--- config.mk ---
export PLATFORM = ihp-sg13g2
export DESIGN_NAME = bam8_mac_acc_flat
export DESIGN_NICKNAME = d
export VERILOG_FILES = /design/src/rtl/bam8_mac_acc_if.sv /design/src/rtl/bam8_mac_acc.sv /design/src/flat_wrapper.sv
export SDC_FILE = /design/constraint.sdc
export NUM_CORES = 1
export LEC_CHECK = 0
export BUFFER_PORTS_ARGS = -buffer_cell sg13g2_buf_2
export CAP_MARGIN = 20
export CORE_MARGIN = 20
export CORE_UTILIZATION = 59
export CTS_BUF_LIST = sg13g2_buf_16
export CTS_CLUSTER_DIAMETER = 50
export DETAILED_ROUTE_END_ITERATION = 7
export PLACE_DENSITY = 0.83
export SETUP_SLACK_MARGIN = 0.2
export SLEW_MARGIN = 20
export SYNTH_ARGS = -nofsm -noshare
export SYNTH_HDL_FRONTEND = slang
export SYNTH_SLANG_ARGS = --single-unit
--- constraint.sdc ---
create_clock -name clk -period 2.25 [get_ports clk]
set_input_delay 0.45 -clock clk [delete_from_list [all_inputs] [get_ports clk]]
set_output_delay 0.45 -clock clk [all_outputs]
set_load 0.05 [all_outputs]
--- src/rtl/bam8_mac_acc_if.sv ---
`default_nettype none
// ============================================================================
// Module   : bam8_mac_acc_if
// Purpose  : Operand/result handshake bundle for the BAM 8x8 MAC accumulator.
// Revision : 1.0
// ============================================================================
interface bam8_mac_acc_if #(
    parameter int ACC_W = 24,
    parameter int CNT_W = 8
);
    logic [CNT_W-1:0] cfg_len;
    logic             in_valid;
    logic             in_ready;
    logic [7:0]       in_a;
    logic [7:0]       in_b;
    logic             out_valid;
    logic             out_ready;
    logic [ACC_W-1:0] out_sum;
    logic             out_ovf;

    modport master (
        output cfg_len, in_valid, in_a, in_b, out_ready,
        input  in_ready, out_valid, out_sum, out_ovf
    );

    modport slave (
        input  cfg_len, in_valid, in_a, in_b, out_ready,
        output in_ready, out_valid, out_sum, out_ovf
    );
endinterface
`default_nettype wire

--- src/rtl/bam8_mac_acc.sv ---
`default_nettype none
// ============================================================================
// Module   : bam8_mac_acc
// Purpose  : Registered BAM (hbl=1, vbl=10) product stage feeding a saturating
//            grouped accumulator with valid/ready on both sides.
// Revision : 1.0
// ============================================================================
module bam8_mac_acc #(
    parameter int ACC_W = 24,
    parameter int CNT_W = 8
) (
    input  logic           clk,
    input  logic           rst,
    bam8_mac_acc_if.slave  bus
);

    logic [15:0]      w_prod;
    logic [CNT_W-1:0] w_len_cfg;
    logic [CNT_W-1:0] w_len_eff;
    logic             w_last;
    logic             w_s1_adv;
    logic             w_in_ready;
    logic             w_accept;
    logic             w_fire;
    logic [ACC_W:0]   w_sum;
    logic             w_carry;
    logic [ACC_W-1:0] w_sat;

    logic [CNT_W-1:0] cnt_q, cnt_d;
    logic [CNT_W-1:0] len_q, len_d;
    logic [15:0]      s1_p_q, s1_p_d;
    logic             s1_vld_q, s1_vld_d;
    logic             s1_last_q, s1_last_d;
    logic [ACC_W-1:0] acc_q, acc_d;
    logic             ovf_q, ovf_d;
    logic [ACC_W-1:0] out_sum_q, out_sum_d;
    logic             out_ovf_q, out_ovf_d;
    logic             out_valid_q, out_valid_d;

    // Only partial products with i+j >= 10 survive, which needs i,j >= 3.
    always_comb begin
        w_prod = '0;
        for (int i = 3; i < 8; i++) begin
            for (int j = 10 - i; j < 8; j++) begin
                w_prod = w_prod + (16'(bus.in_a[i] & bus.in_b[j]) << (i + j));
            end
        end
    end

    always_comb begin
        w_len_cfg  = (bus.cfg_len == '0) ? CNT_W'(1) : bus.cfg_len;
        w_len_eff  = (cnt_q == '0) ? w_len_cfg : len_q;
        w_last     = (cnt_q == (w_len_eff - CNT_W'(1)));
        // Only a last product waiting on an unaccepted result blocks stage 1.
        w_s1_adv   = !(s1_last_q && out_valid_q && !bus.out_ready);
        w_in_ready = !s1_vld_q || w_s1_adv;
        w_accept   = bus.in_valid && w_in_ready;
        w_fire     = s1_vld_q && w_s1_adv;
        w_sum      = {1'b0, acc_q} + {{(ACC_W - 15){1'b0}}, s1_p_q};
        w_carry    = w_sum[ACC_W];
        w_sat      = w_carry ? '1 : w_sum[ACC_W-1:0];
    end

    always_comb begin
        cnt_d       = cnt_q;
        len_d       = len_q;
        s1_p_d      = s1_p_q;
        s1_vld_d    = s1_vld_q;
        s1_last_d   = s1_last_q;
        acc_d       = acc_q;
        ovf_d       = ovf_q;
        out_sum_d   = out_sum_q;
        out_ovf_d   = out_ovf_q;
        out_valid_d = out_valid_q && !bus.out_ready;

        if (w_accept) begin
            if (cnt_q == '0) begin
                len_d = w_len_cfg;
            end
            cnt_d     = w_last ? '0 : cnt_q + CNT_W'(1);
            s1_p_d    = w_prod;
            s1_vld_d  = 1'b1;
            s1_last_d = w_last;
        end else if (w_s1_adv) begin
            s1_vld_d = 1'b0;
        end

        if (w_fire) begin
            if (s1_last_q) begin
                out_sum_d   = w_sat;
                out_ovf_d   = ovf_q | w_carry;
                out_valid_d = 1'b1;
                acc_d       = '0;
                ovf_d       = 1'b0;
            end else begin
                acc_d = w_sat;
                ovf_d = ovf_q | w_carry;
            end
        end
    end

    always_ff @(posedge clk) begin
        if (rst) begin
            cnt_q       <= '0;
            len_q       <= CNT_W'(1);
            s1_p_q      <= '0;
            s1_vld_q    <= 1'b0;
            s1_last_q   <= 1'b0;
            acc_q       <= '0;
            ovf_q       <= 1'b0;
            out_sum_q   <= '0;
            out_ovf_q   <= 1'b0;
            out_valid_q <= 1'b0;
        end else begin
            cnt_q       <= cnt_d;
            len_q       <= len_d;
            s1_p_q      <= s1_p_d;
            s1_vld_q    <= s1_vld_d;
            s1_last_q   <= s1_last_d;
            acc_q       <= acc_d;
            ovf_q       <= ovf_d;
            out_sum_q   <= out_sum_d;
            out_ovf_q   <= out_ovf_d;
            out_valid_q <= out_valid_d;
        end
    end

    assign bus.in_ready  = w_in_ready;
    assign bus.out_valid = out_valid_q;
    assign bus.out_sum   = out_sum_q;
    assign bus.out_ovf   = out_ovf_q;

endmodule
`default_nettype wire
--- src/flat_wrapper.sv ---
// flat-port wrapper written by rule: the top's interface ports become plain ports
module bam8_mac_acc_flat 
#(
    parameter int ACC_W = 24,
    parameter int CNT_W = 8
)
  (clk, rst, bus_cfg_len, bus_in_valid, bus_in_a, bus_in_b, bus_out_ready, bus_in_ready, bus_out_valid, bus_out_sum, bus_out_ovf);
  bam8_mac_acc_if #(.ACC_W(ACC_W), .CNT_W(CNT_W)) bus_i ();
  input  logic clk;
  input  logic rst;
  input wire logic [$bits(bus_i.cfg_len)-1:0] bus_cfg_len;
  input wire logic [$bits(bus_i.in_valid)-1:0] bus_in_valid;
  input wire logic [$bits(bus_i.in_a)-1:0] bus_in_a;
  input wire logic [$bits(bus_i.in_b)-1:0] bus_in_b;
  input wire logic [$bits(bus_i.out_ready)-1:0] bus_out_ready;
  output wire logic [$bits(bus_i.in_ready)-1:0] bus_in_ready;
  output wire logic [$bits(bus_i.out_valid)-1:0] bus_out_valid;
  output wire logic [$bits(bus_i.out_sum)-1:0] bus_out_sum;
  output wire logic [$bits(bus_i.out_ovf)-1:0] bus_out_ovf;
  assign bus_i.cfg_len = bus_cfg_len;
  assign bus_i.in_valid = bus_in_valid;
  assign bus_i.in_a = bus_in_a;
  assign bus_i.in_b = bus_in_b;
  assign bus_i.out_ready = bus_out_ready;
  assign bus_in_ready = bus_i.in_ready;
  assign bus_out_valid = bus_i.out_valid;
  assign bus_out_sum = bus_i.out_sum;
  assign bus_out_ovf = bus_i.out_ovf;
  bam8_mac_acc #(.ACC_W(ACC_W), .CNT_W(CNT_W)) u_core (.clk(clk), .rst(rst), .bus(bus_i));
endmodule
==> results.sh, run 1 <==
export IMPL_root_buffer="buf_16"
export IMPL_grt_pass1_wl_microns=25870
export IMPL_netlist_area_sq_mm=0.008350
export IMPL_violations="max-fanout violations"
export IMPL_die_y_microns=159.0
export IMPL_dp_hpwl_microns=12080
export IMPL_start_kind="flop"
export IMPL_setup_tns_ns=0
export IMPL_clock_skew_ns=0.01131
export IMPL_fp_row_count=30
export IMPL_power_mw=3.751
export IMPL_path_buf_inv=2
export IMPL_grt_pass1_vias=4135
export IMPL_cts_tree="done"
export IMPL_initial_core_util_pct=62.11
export IMPL_grt_max_degree=17
export IMPL_setup_viol=0
export IMPL_fmax_ghz=0.5186
export IMPL_min_from="u_core.bus.out_sum[22]"
export IMPL_critPathMaxStageDelay_ns=0.27
export IMPL_yosysUniqueCellTypes=33
export IMPL_synthCells=579
export IMPL_core_area_sq_mm=0.01344
export IMPL_drc=0
export IMPL_r2r_end="u_core.cnt_q[4]"
export IMPL_drtPass1Iterations=4
export IMPL_io_pins=55
export IMPL_finalHoldViolations=0
export IMPL_critPathLaunch="u_core.cnt_q[3]"
export IMPL_post_route_min_period_ns=1.928
export IMPL_clock_sinks=75
export IMPL_cts_buffer_depth=2
export IMPL_viasPerCell=5.919
export IMPL_fillers=648
export IMPL_drt_iter0_markers=274
export IMPL_cellLeakagePower_nw=269.9
export IMPL_slew_headroom_pct=83.67
export IMPL_dieArea_sq_mm=0.02527
export IMPL_worst_setup_path_end_kind="flop"
export IMPL_final_common_cell="nor2_1"
export IMPL_dp_cells=694
export IMPL_wl_per_cell_microns=21.90
export IMPL_path_depth=10
export IMPL_synth_ff_type="dfrbpq_1"
export IMPL_cts_htree_levels=4
export IMPL_drive_gt1_share_pct=10.28
export IMPL_outcome="complete, but fails checks"
export IMPL_syn_area_per_cell_sq_um=14.42
export IMPL_area_growth_pct=19.56
export IMPL_nNetsFinal=745
export IMPL_synth_seq_cells=75
export IMPL_path_class="flop to flop"
export IMPL_rsz0062_at_grt="no"
export IMPL_maxCapViolCount=0
export IMPL_finalCritPeriodShare_pct=85.70
export IMPL_critPathTopFamily="simple AND/OR/NAND/NOR gates"
export IMPL_worstSkewPairLatency_ns=0.21
export IMPL_ys_seq_area_share_pct=44.00
export IMPL_gp_congestion=0.5048
export IMPL_antenna_found_initial=0
export IMPL_io_buffers=48
export IMPL_vias=4262
export IMPL_critPathCapture="u_core.cnt_q[4]"
export IMPL_holdCritPathClass="flop to flop"
export IMPL_worst_slew_pin_transition_ns=0.4093
export IMPL_cts_reportedPaths_clkPinSlew_ns=0.02
export IMPL_antennaDiodeCount=0
export IMPL_peakVddDrop_uv=4944
export IMPL_drv_fanout=1
export IMPL_finalHoldWorstSlack_ns=0.2991
export IMPL_cp_data_required_time_ns=2.34
export IMPL_overflow=0
export IMPL_final_cells=720
export IMPL_ant_nets=0
export IMPL_powerDensity_mw_per_mm2=375.8
export IMPL_die_w_microns=159.0
export IMPL_grt_use_total_pct=8.641
export IMPL_slew_viol_final=0
export IMPL_wl_microns=15770
export IMPL_crit_slowest_cell="or4_1"
export IMPL_crit_chain="or4_1, nor2_2, buf_2, mux2_1, nor3_1, mux2_1, or3_1, o21ai_1, buf_2, nor3_1"
export IMPL_cts_buffers=17
export IMPL_cp_arrival_ns=2.02
export IMPL_rr_worst_depth=10
export IMPL_yosysWarningCount=1
export IMPL_r2r_start="u_core.cnt_q[3]"
export IMPL_reg2reg_slack_ns=0.32
export IMPL_final_cell_mix="nor2_1 (90), dfrbpq_1 (75), tiehi (75)"
export IMPL_cp_max_fo=8
export IMPL_taps=0
## power by group
| part | total [mW] | switching (mW) | internal, mW |
|---|---|---|---|
| clock network | 1.53 | 0.432 | 1.09 |
| logic | 0.340 | 0.207 | 0.133 |
| registers | 1.88 | 0.0257 | 1.86 |
| total | 3.75 | 0.664 | 3.09 |
## kinds of logic after synthesis
family | count (synthesis) | synth area share [%]
mux | 11 | 2.434
other cells | 1 | 0.08692
compound gates | 134 | 15.56
flops | 75 | 44.00
xor+xnor | 28 | 4.868
simple gates | 270 | 26.86
buf+inv | 60 | 6.193
## cell usage after synthesis, drive strengths merged, types with 5 or more instances
library cell	instances	area [sq um]
a221oi	8	116.1
nor2b	9	81.65
a21o	8	101.6
xor2	6	87.09
dfrbpq	75	3674
nor3	36	326.6
o21ai	63	571.5
nand2	72	529.8
nand3	12	108.9
buf	38	397.4
mux2	11	203.2
a22oi	6	65.09
inv	22	119.8
or2	5	45.36
nor4	6	76.20
a21oi	49	444.5
and2	14	127.0
nor2	91	664.1
nand2b	9	81.65
xnor2	22	319.3
## repair_timing
| item | 4_1_cts | 5_1_grt |
|---|---|---|
| hold buffers | 0 | 0 |
| resized for setup | 0 | 1 |
| endpoints found under the setup margin | 0 | 8 |
| setup buffers | 0 | 4 |
## metrics by stage
stage	area, sq um	setup WS, ns	utilization (%)
after global routing	9983	0.1545	74.25
after detailed placement	9152	0.2144	68.07
after global placement	9152	0.2806	68.07
final	9983	0.3218	74.25
after floorplan	8887	0.5043	-
after CTS	9950	0.2201	74.01
## area by class of cell
class,count,area (sq um),share of cell area (%)
Sequential cell,75,3674,36.80
Timing Repair Buffer,83,693.1,6.943
Clock inverter,5,27.22,0.2726
Clock buffer,17,771.1,7.724
Inverter,22,119.8,1.200
Tie cell,75,544.3,5.453
Multi-Input combinational cell,443,4153,41.60
## worst reg2reg max path, stage delays in order, from the launching register on
cell and delay [ns]:
dfrbpq_1 0.23, or4_1 0.27, nor2_2 0.10, buf_2 0.15, mux2_1 0.22, nor3_1 0.14, mux2_1 0.19, or3_1 0.16
o21ai_1 0.14, buf_2 0.14, nor3_1 0.06
## metal layers
metal   wire [microns]  share of wire (%)  vias to the layer above  track usage [%]
Metal1               -                  -                     2228                -
Metal3            6350                 40                      139            12.38
Metal4             690                4.4                        2           0.1072
Metal2            8716                 55                     1893            23.45
Metal5              10              0.063                        -                0
## sequential cells by signal, indices dropped and copies added, names as in the netlist
signal / cells
u_core.acc_q: 24
u_core.bus.out_ovf: 1
u_core.bus.out_sum: 24
u_core.bus.out_valid: 1
u_core.cnt_q: 8
u_core.len_q: 8
u_core.ovf_q: 1
u_core.s1_last_q: 1
u_core.s1_p_q: 6
u_core.s1_vld_q: 1
## how the worst min path moves through the flow
stage                             end  cells past startpoint
6_report       u_core.bus.out_sum[22]                      2
5_1_grt        u_core.bus.out_sum[22]                      2
4_1_cts        u_core.bus.out_sum[22]                      2
3_5_place_dp          u_core.acc_q[2]                      2
3_3_place_gp         u_core.acc_q[12]                      2
2_1_floorplan        u_core.acc_q[12]                      2
(Power assumes the default switching activity.)
==> run 2, diff against run 1 <==
--- a/config.mk
+++ b/config.mk
@@ -12,9 +12,9 @@
 export CTS_BUF_LIST = sg13g2_buf_16
 export CTS_CLUSTER_DIAMETER = 50
 export DETAILED_ROUTE_END_ITERATION = 7
-export PLACE_DENSITY = 0.83
+export PLACE_DENSITY = 0.91
 export SETUP_SLACK_MARGIN = 0.2
-export SLEW_MARGIN = 20
+export SLEW_MARGIN = 5
 export SYNTH_ARGS = -nofsm -noshare
 export SYNTH_HDL_FRONTEND = slang
 export SYNTH_SLANG_ARGS = --single-unit
==> run 2 against run 1 <==
- the flow still finishes with violations (max-fanout violations)
- register-to-register slack worse by 0.07 ns
- cell area is essentially flat
- clock power barely moved
- combinational power up 2%
==> results.sh, run 2 (synthesis results as in run 1) <==
export IMPL_viasPerCell=6.197
export IMPL_ant_nets=0
export IMPL_drtPass1Iterations=4
export IMPL_drc=0
export IMPL_hold_buffers=0
export IMPL_r2r_end="u_core.bus.out_sum[0]"
export IMPL_worst_slew_pin_transition_ns=0.3780
export IMPL_area_growth_pct=19.49
export IMPL_cts_buffer_depth=2
export IMPL_io_buffers=48
export IMPL_fp_row_count=30
export IMPL_r2r_start="u_core.acc_q[15]"
export IMPL_cellLeakagePower_nw=282.9
export IMPL_dieArea_sq_mm=0.02527
export IMPL_grt_use_total_pct=9.184
export IMPL_rsz0062_at_grt="no"
export IMPL_final_cells=719
export IMPL_root_buffer="buf_16"
export IMPL_fmax_ghz=0.4993
export IMPL_grt_max_degree=17
export IMPL_wl_metal3_microns=6676
export IMPL_power_mw=3.781
export IMPL_vias=4456
export IMPL_maxCapViolCount=0
export IMPL_cts_reportedPaths_clkPinSlew_ns=0.03
export IMPL_critPathLaunch="u_core.acc_q[15]"
export IMPL_final_util_pct=74.21
export IMPL_post_route_min_period_ns=2.003
export IMPL_grt_pass1_wl_microns=27400
export IMPL_worst_setup_path_end_kind="flop"
export IMPL_clock_sinks=75
export IMPL_rr_worst_depth=10
export IMPL_fillers=584
export IMPL_powerDensity_mw_per_mm2=378.9
export IMPL_fin_ws_ns=0.2471
export IMPL_grt_pass1_vias=4214
export IMPL_metal4WireLength_microns=1345
export IMPL_finalCritPeriodShare_pct=89.02
export IMPL_slew_viol_final=0
export IMPL_violations="max-fanout violations"
export IMPL_core_area_sq_mm=0.01344
export IMPL_initial_core_util_pct=62.11
export IMPL_antenna_found_initial=0
export IMPL_clock_skew_ns=0.01226
export IMPL_overflow=0
export IMPL_path_class="flop to flop"
export IMPL_start_kind="flop"
export IMPL_min_from="u_core.acc_q[6]"
export IMPL_cts_buffers=17
export IMPL_crit_chain="nand2_1, a21oi_1, and2_1, nand3_1, nor4_2, and2_1, buf_1, buf_1, nor3_1, nor2_1"
export IMPL_die_y_microns=159.0
export IMPL_critPathCapture="u_core.bus.out_sum[0]"
export IMPL_critPathMaxStageDelay_ns=0.29
export IMPL_outcome="complete, but fails checks"
export IMPL_reg2reg_slack_ns=0.25
export IMPL_taps=0
export IMPL_dp_cells=693
export IMPL_cp_arrival_ns=2.08
export IMPL_dp_hpwl_microns=12370
export IMPL_worstSkewPairLatency_ns=0.22
export IMPL_wl_metal2_microns=9403
export IMPL_final_common_cell="nor2_1"
export IMPL_slew_headroom_pct=84.93
export IMPL_peakVddDrop_uv=6759
export IMPL_cp_max_fo=8
export IMPL_drive_gt1_share_pct=10.43
export IMPL_io_pins=55
export IMPL_finalHoldViolations=0
export IMPL_cts_htree_levels=4
export IMPL_drt_iter0_markers=357
export IMPL_wl_microns=17430
export IMPL_dr_max_layer_used="Metal4"
export IMPL_die_w_microns=159.0
export IMPL_cp_data_required_time_ns=2.33
export IMPL_cts_tree="done"
export IMPL_holdCritPathClass="flop to flop"
export IMPL_nNetsFinal=744
export IMPL_post_place_ws_ns=0.1973
export IMPL_wl_per_cell_microns=24.24
export IMPL_setup_tns_ns=0
export IMPL_drv_fanout=1
export IMPL_antennaDiodeCount=0
export IMPL_setup_viol=0
export IMPL_crit_slowest_cell="nor4_2"
export IMPL_final_cell_mix="nor2_1 (90), dfrbpq_1 (75), tiehi (75)"
export IMPL_gp_congestion=0.5128
run 2: cell types whose count changed in the layout (fill, tap and decap cells not counted):
| cell | delta |
|---|---|
| and2_1 | +1 |
| buf_1 | -3 |
| and2_2 | -1 |
| buf_2 | +2 |
run 2: per-stage QoR:
| step | area, sq um | hold slack (ns) |
|---|---|---|
| 2_1_floorplan | 8887 | 0.2726 |
| 3_3_place_gp | 9145 | 0.2918 |
| 3_5_place_dp | 9145 | 0.2983 |
| 4_1_cts | 9952 | 0.3119 |
| 5_1_grt | 9977 | 0.3292 |
| 6_report | 9977 | 0.3084 |
run 2: where the power goes:
part | switching, mW | internal, mW
combinational | 0.216 | 0.132
clock | 0.453 | 1.09
sequential | 0.0271 | 1.86
run 2: layout make-up:
type	count	area, sq um	area share, %
clock buffer	17	771.1	7.729
clock inverter	5	27.22	0.2728
inverter	22	119.8	1.200
multi-input combinational	443	4151	41.61
sequential	75	3674	36.82
tie	75	544.3	5.456
timing repair buffer	82	689.5	6.910
run 2: worst min-delay path by stage:
stage,endpoint,slack (ns),cells past startpoint
3_5_place_dp,u_core.acc_q[5],0.30,2
3_3_place_gp,u_core.acc_q[9],0.29,2
5_1_grt,u_core.acc_q[12],0.33,2
2_1_floorplan,u_core.acc_q[12],0.27,2
6_report,u_core.acc_q[6],0.31,2
4_1_cts,u_core.acc_q[6],0.31,2
run 2: critical path, delay by kind of cell, from the launching register on:
| family | cells | cell delay [ns] |
|---|---|---|
| simple gates | 7 | 1.16 |
| buf+inv | 2 | 0.40 |
| flops | 1 | 0.22 |
| compound gates | 1 | 0.09 |
run 2: timing repair:
| item | in CTS | in global routing |
|---|---|---|
| pin swaps | 1 | 2 |
| setup buffers | 1 | 3 |
| setup endpoints to repair | 7 | 12 |
| resized for setup | 0 | 1 |
run 2: per-layer routing:
| layer | GRT usage (%) | vias up |
|---|---|---|
| Metal1 | - | 2218 |
| Metal2 | 25.81 | 2022 |
| Metal3 | 12.42 | 216 |
| Metal4 | 0.1965 | 0 |
| Metal5 | 0 | - |
==> run 3, diff against run 2 <==
--- a/config.mk
+++ b/config.mk
@@ -7,6 +7,7 @@
 export LEC_CHECK = 0
 export BUFFER_PORTS_ARGS = -buffer_cell sg13g2_buf_2
 export CAP_MARGIN = 20
+export CORE_ASPECT_RATIO = 1.4
 export CORE_MARGIN = 20
 export CORE_UTILIZATION = 59
 export CTS_BUF_LIST = sg13g2_buf_16
==> run 3 against run 2 <==
- the flow still finishes with violations (max-fanout violations)
- first-iteration DRC count is 31% lower
- die area is 0.53% higher
- clock power hardly changed
- routed wire length is 11% lower
- cell area is 0.15% higher
==> results.sh, run 3 (synthesis results as in run 1) <==
export IMPL_outcome="complete, but fails checks"
export IMPL_violations="max-fanout violations"
export IMPL_worstSkewPairLatency_ns=0.21
export IMPL_cp_arrival_ns=2.01
export IMPL_post_route_min_period_ns=1.932
export IMPL_die_w_microns=140.5
export IMPL_cp_data_required_time_ns=2.33
export IMPL_cts_tree="done"
export IMPL_seq_power_share_pct=50.1
export IMPL_clock_sinks=75
export IMPL_whs_path_depth=2
export IMPL_cts_htree_levels=4
export IMPL_fp_row_count=36
export IMPL_final_cells=719
export IMPL_cts_buffers=17
export IMPL_multi_input_area_sq_mm=0.004153
export IMPL_clock_skew_ns=0.005382
export IMPL_dp_hpwl_microns=11750
export IMPL_hold_buffers=0
export IMPL_fillers=631
export IMPL_r2r_start="u_core.cnt_q[2]"
export IMPL_path_class="flop to flop"
export IMPL_grt_pass1_wl_microns=25330
export IMPL_cts_buffer_depth=2
export IMPL_overflow=0
export IMPL_sw_frac_of_total_pct=17.81
export IMPL_antennaDiodeCount=0
export IMPL_drt_iter0_markers=245
export IMPL_maxCapViolCount=0
export IMPL_gp_congestion=0.4980
export IMPL_io_buffers=48
export IMPL_viasPerCell=6.079
export IMPL_root_buffer="buf_16"
export IMPL_rr_worst_depth=11
export IMPL_die_y_microns=180.8
export IMPL_area_growth_pct=19.67
export IMPL_worst_setup_path_end_kind="flop"
export IMPL_drive_gt1_share_pct=10.43
export IMPL_fin_ws_ns=0.3178
export IMPL_finalHoldViolations=0
export IMPL_grt_max_degree=17
export IMPL_nNetsFinal=744
export IMPL_start_kind="flop"
export IMPL_setup_viol=0
export IMPL_setup_tns_ns=0
export IMPL_min_from="u_core.bus.out_sum[22]"
export IMPL_powerDensity_mw_per_mm2=376.2
export IMPL_drv_fanout=1
export IMPL_cp_max_fo=8
export IMPL_dieArea_sq_mm=0.02540
export IMPL_post_place_ws_ns=0.2105
export IMPL_finalCritPeriodShare_pct=85.87
export IMPL_final_cell_mix="nor2_1 (90), dfrbpq_1 (75), tiehi (75)"
export IMPL_p_int_mw=3.089
export IMPL_drtPass1Iterations=4
export IMPL_ff_latch_area_sq_mm=0.003674
export IMPL_taps=0
export IMPL_wl_microns=15460
export IMPL_fmax_ghz=0.5176
export IMPL_min_to="u_core.bus.out_sum[22]"
export IMPL_wl_per_cell_microns=21.50
export IMPL_power_frac_clock_pct=40.7
export IMPL_io_pins=55
export IMPL_grt_use_total_pct=8.553
export IMPL_rsz0062_at_grt="no"
export IMPL_peakVddDrop_uv=3712
export IMPL_drc=0
export IMPL_grt_pass1_vias=4097
export IMPL_holdCritPathClass="flop to flop"
export IMPL_ant_nets=0
export IMPL_antenna_found_initial=0
export IMPL_initial_core_util_pct=61.16
export IMPL_worst_slew_pin_transition_ns=0.3634
export IMPL_vias=4371
export IMPL_core_area_sq_mm=0.01365
export IMPL_reg2reg_slack_ns=0.32
export IMPL_cellLeakagePower_nw=290.6
export IMPL_slew_viol_final=0
export IMPL_cts_reportedPaths_clkPinSlew_ns=0.02
export IMPL_dp_cells=693
export IMPL_pwr_share_comb_pct=9.2
export IMPL_r2r_end="u_core.cnt_q[1]"
export IMPL_final_common_cell="nor2_1"
export IMPL_slew_headroom_pct=85.51
export IMPL_p_switching_mw=0.6694
run 3: changes by cell type in the layout (fill, tap and decap cells not counted):
cell and change:
and2_1 -1, and2_2 +1, buf_1 +1, buf_2 -2
buf_8 +1
run 3: how the worst max path moves through the flow:
stage	end	start
final	u_core.cnt_q[1]	u_core.cnt_q[2]
after global routing	u_core.acc_q[12]	u_core.s1_p_q[10]
after CTS	u_core.cnt_q[1]	u_core.cnt_q[2]
after detailed placement	u_core.cnt_q[4]	u_core.cnt_q[2]
after global placement	u_core.cnt_q[4]	u_core.cnt_q[2]
after floorplan	u_core.s1_p_q[14]	bus_in_b[5]
run 3: worst max-delay path, stage by stage, from the launching register on:
cell      delay (ns)
dfrbpq_1        0.25
or4_1           0.32
nor2_2          0.11
buf_8           0.11
mux2_1          0.11
a221oi_1        0.07
a221oi_1        0.25
nand2_1         0.10
or3_1           0.19
o21ai_1         0.13
buf_2           0.12
nor3_1          0.04
run 3: cell type report:
cell class,count,share of cell area (%)
multi-input combinational,443,41.57
tie,75,5.448
sequential,75,36.77
clock inverter,5,0.2724
clock buffer,17,7.717
inverter,22,1.198
timing repair buffer,82,7.027
run 3: layer usage:
layer / wire, microns / global-route usage [%]
Metal2: 8760 / 24.99
Metal3: 5729 / 10.84
Metal4: 967 / 0.07239
Metal5: 0 / 0
run 3: per-stage QoR:
step                hold slack (ns)  instance area [sq um]  total power [mW]  utilization (%)
floorplan                    0.2726                   8887             2.154                -
global placement             0.2902                   9143             2.206            66.97
detailed placement           0.2955                   9143             2.223            66.97
CTS                          0.3044                   9959             3.758            72.95
global route                 0.3213                   9992             3.855            73.19
finish                       0.3059                   9992             3.759            73.19
run 3: repair_timing:
item	in CTS	in global routing
endpoints found under the setup margin	1	17
pin swaps	1	2
setup buffers	2	2
endpoints found under the hold margin	0	0
gates resized for setup	0	1
run 3: power groups by stage:
stage,Sequential [mW],Combinational (mW),Clock [mW]
floorplan,1.91,0.247,0
global placement,1.89,0.312,0
detailed placement,1.90,0.326,0
CTS,1.88,0.332,1.54
global route,1.89,0.377,1.59
finish,1.88,0.344,1.53
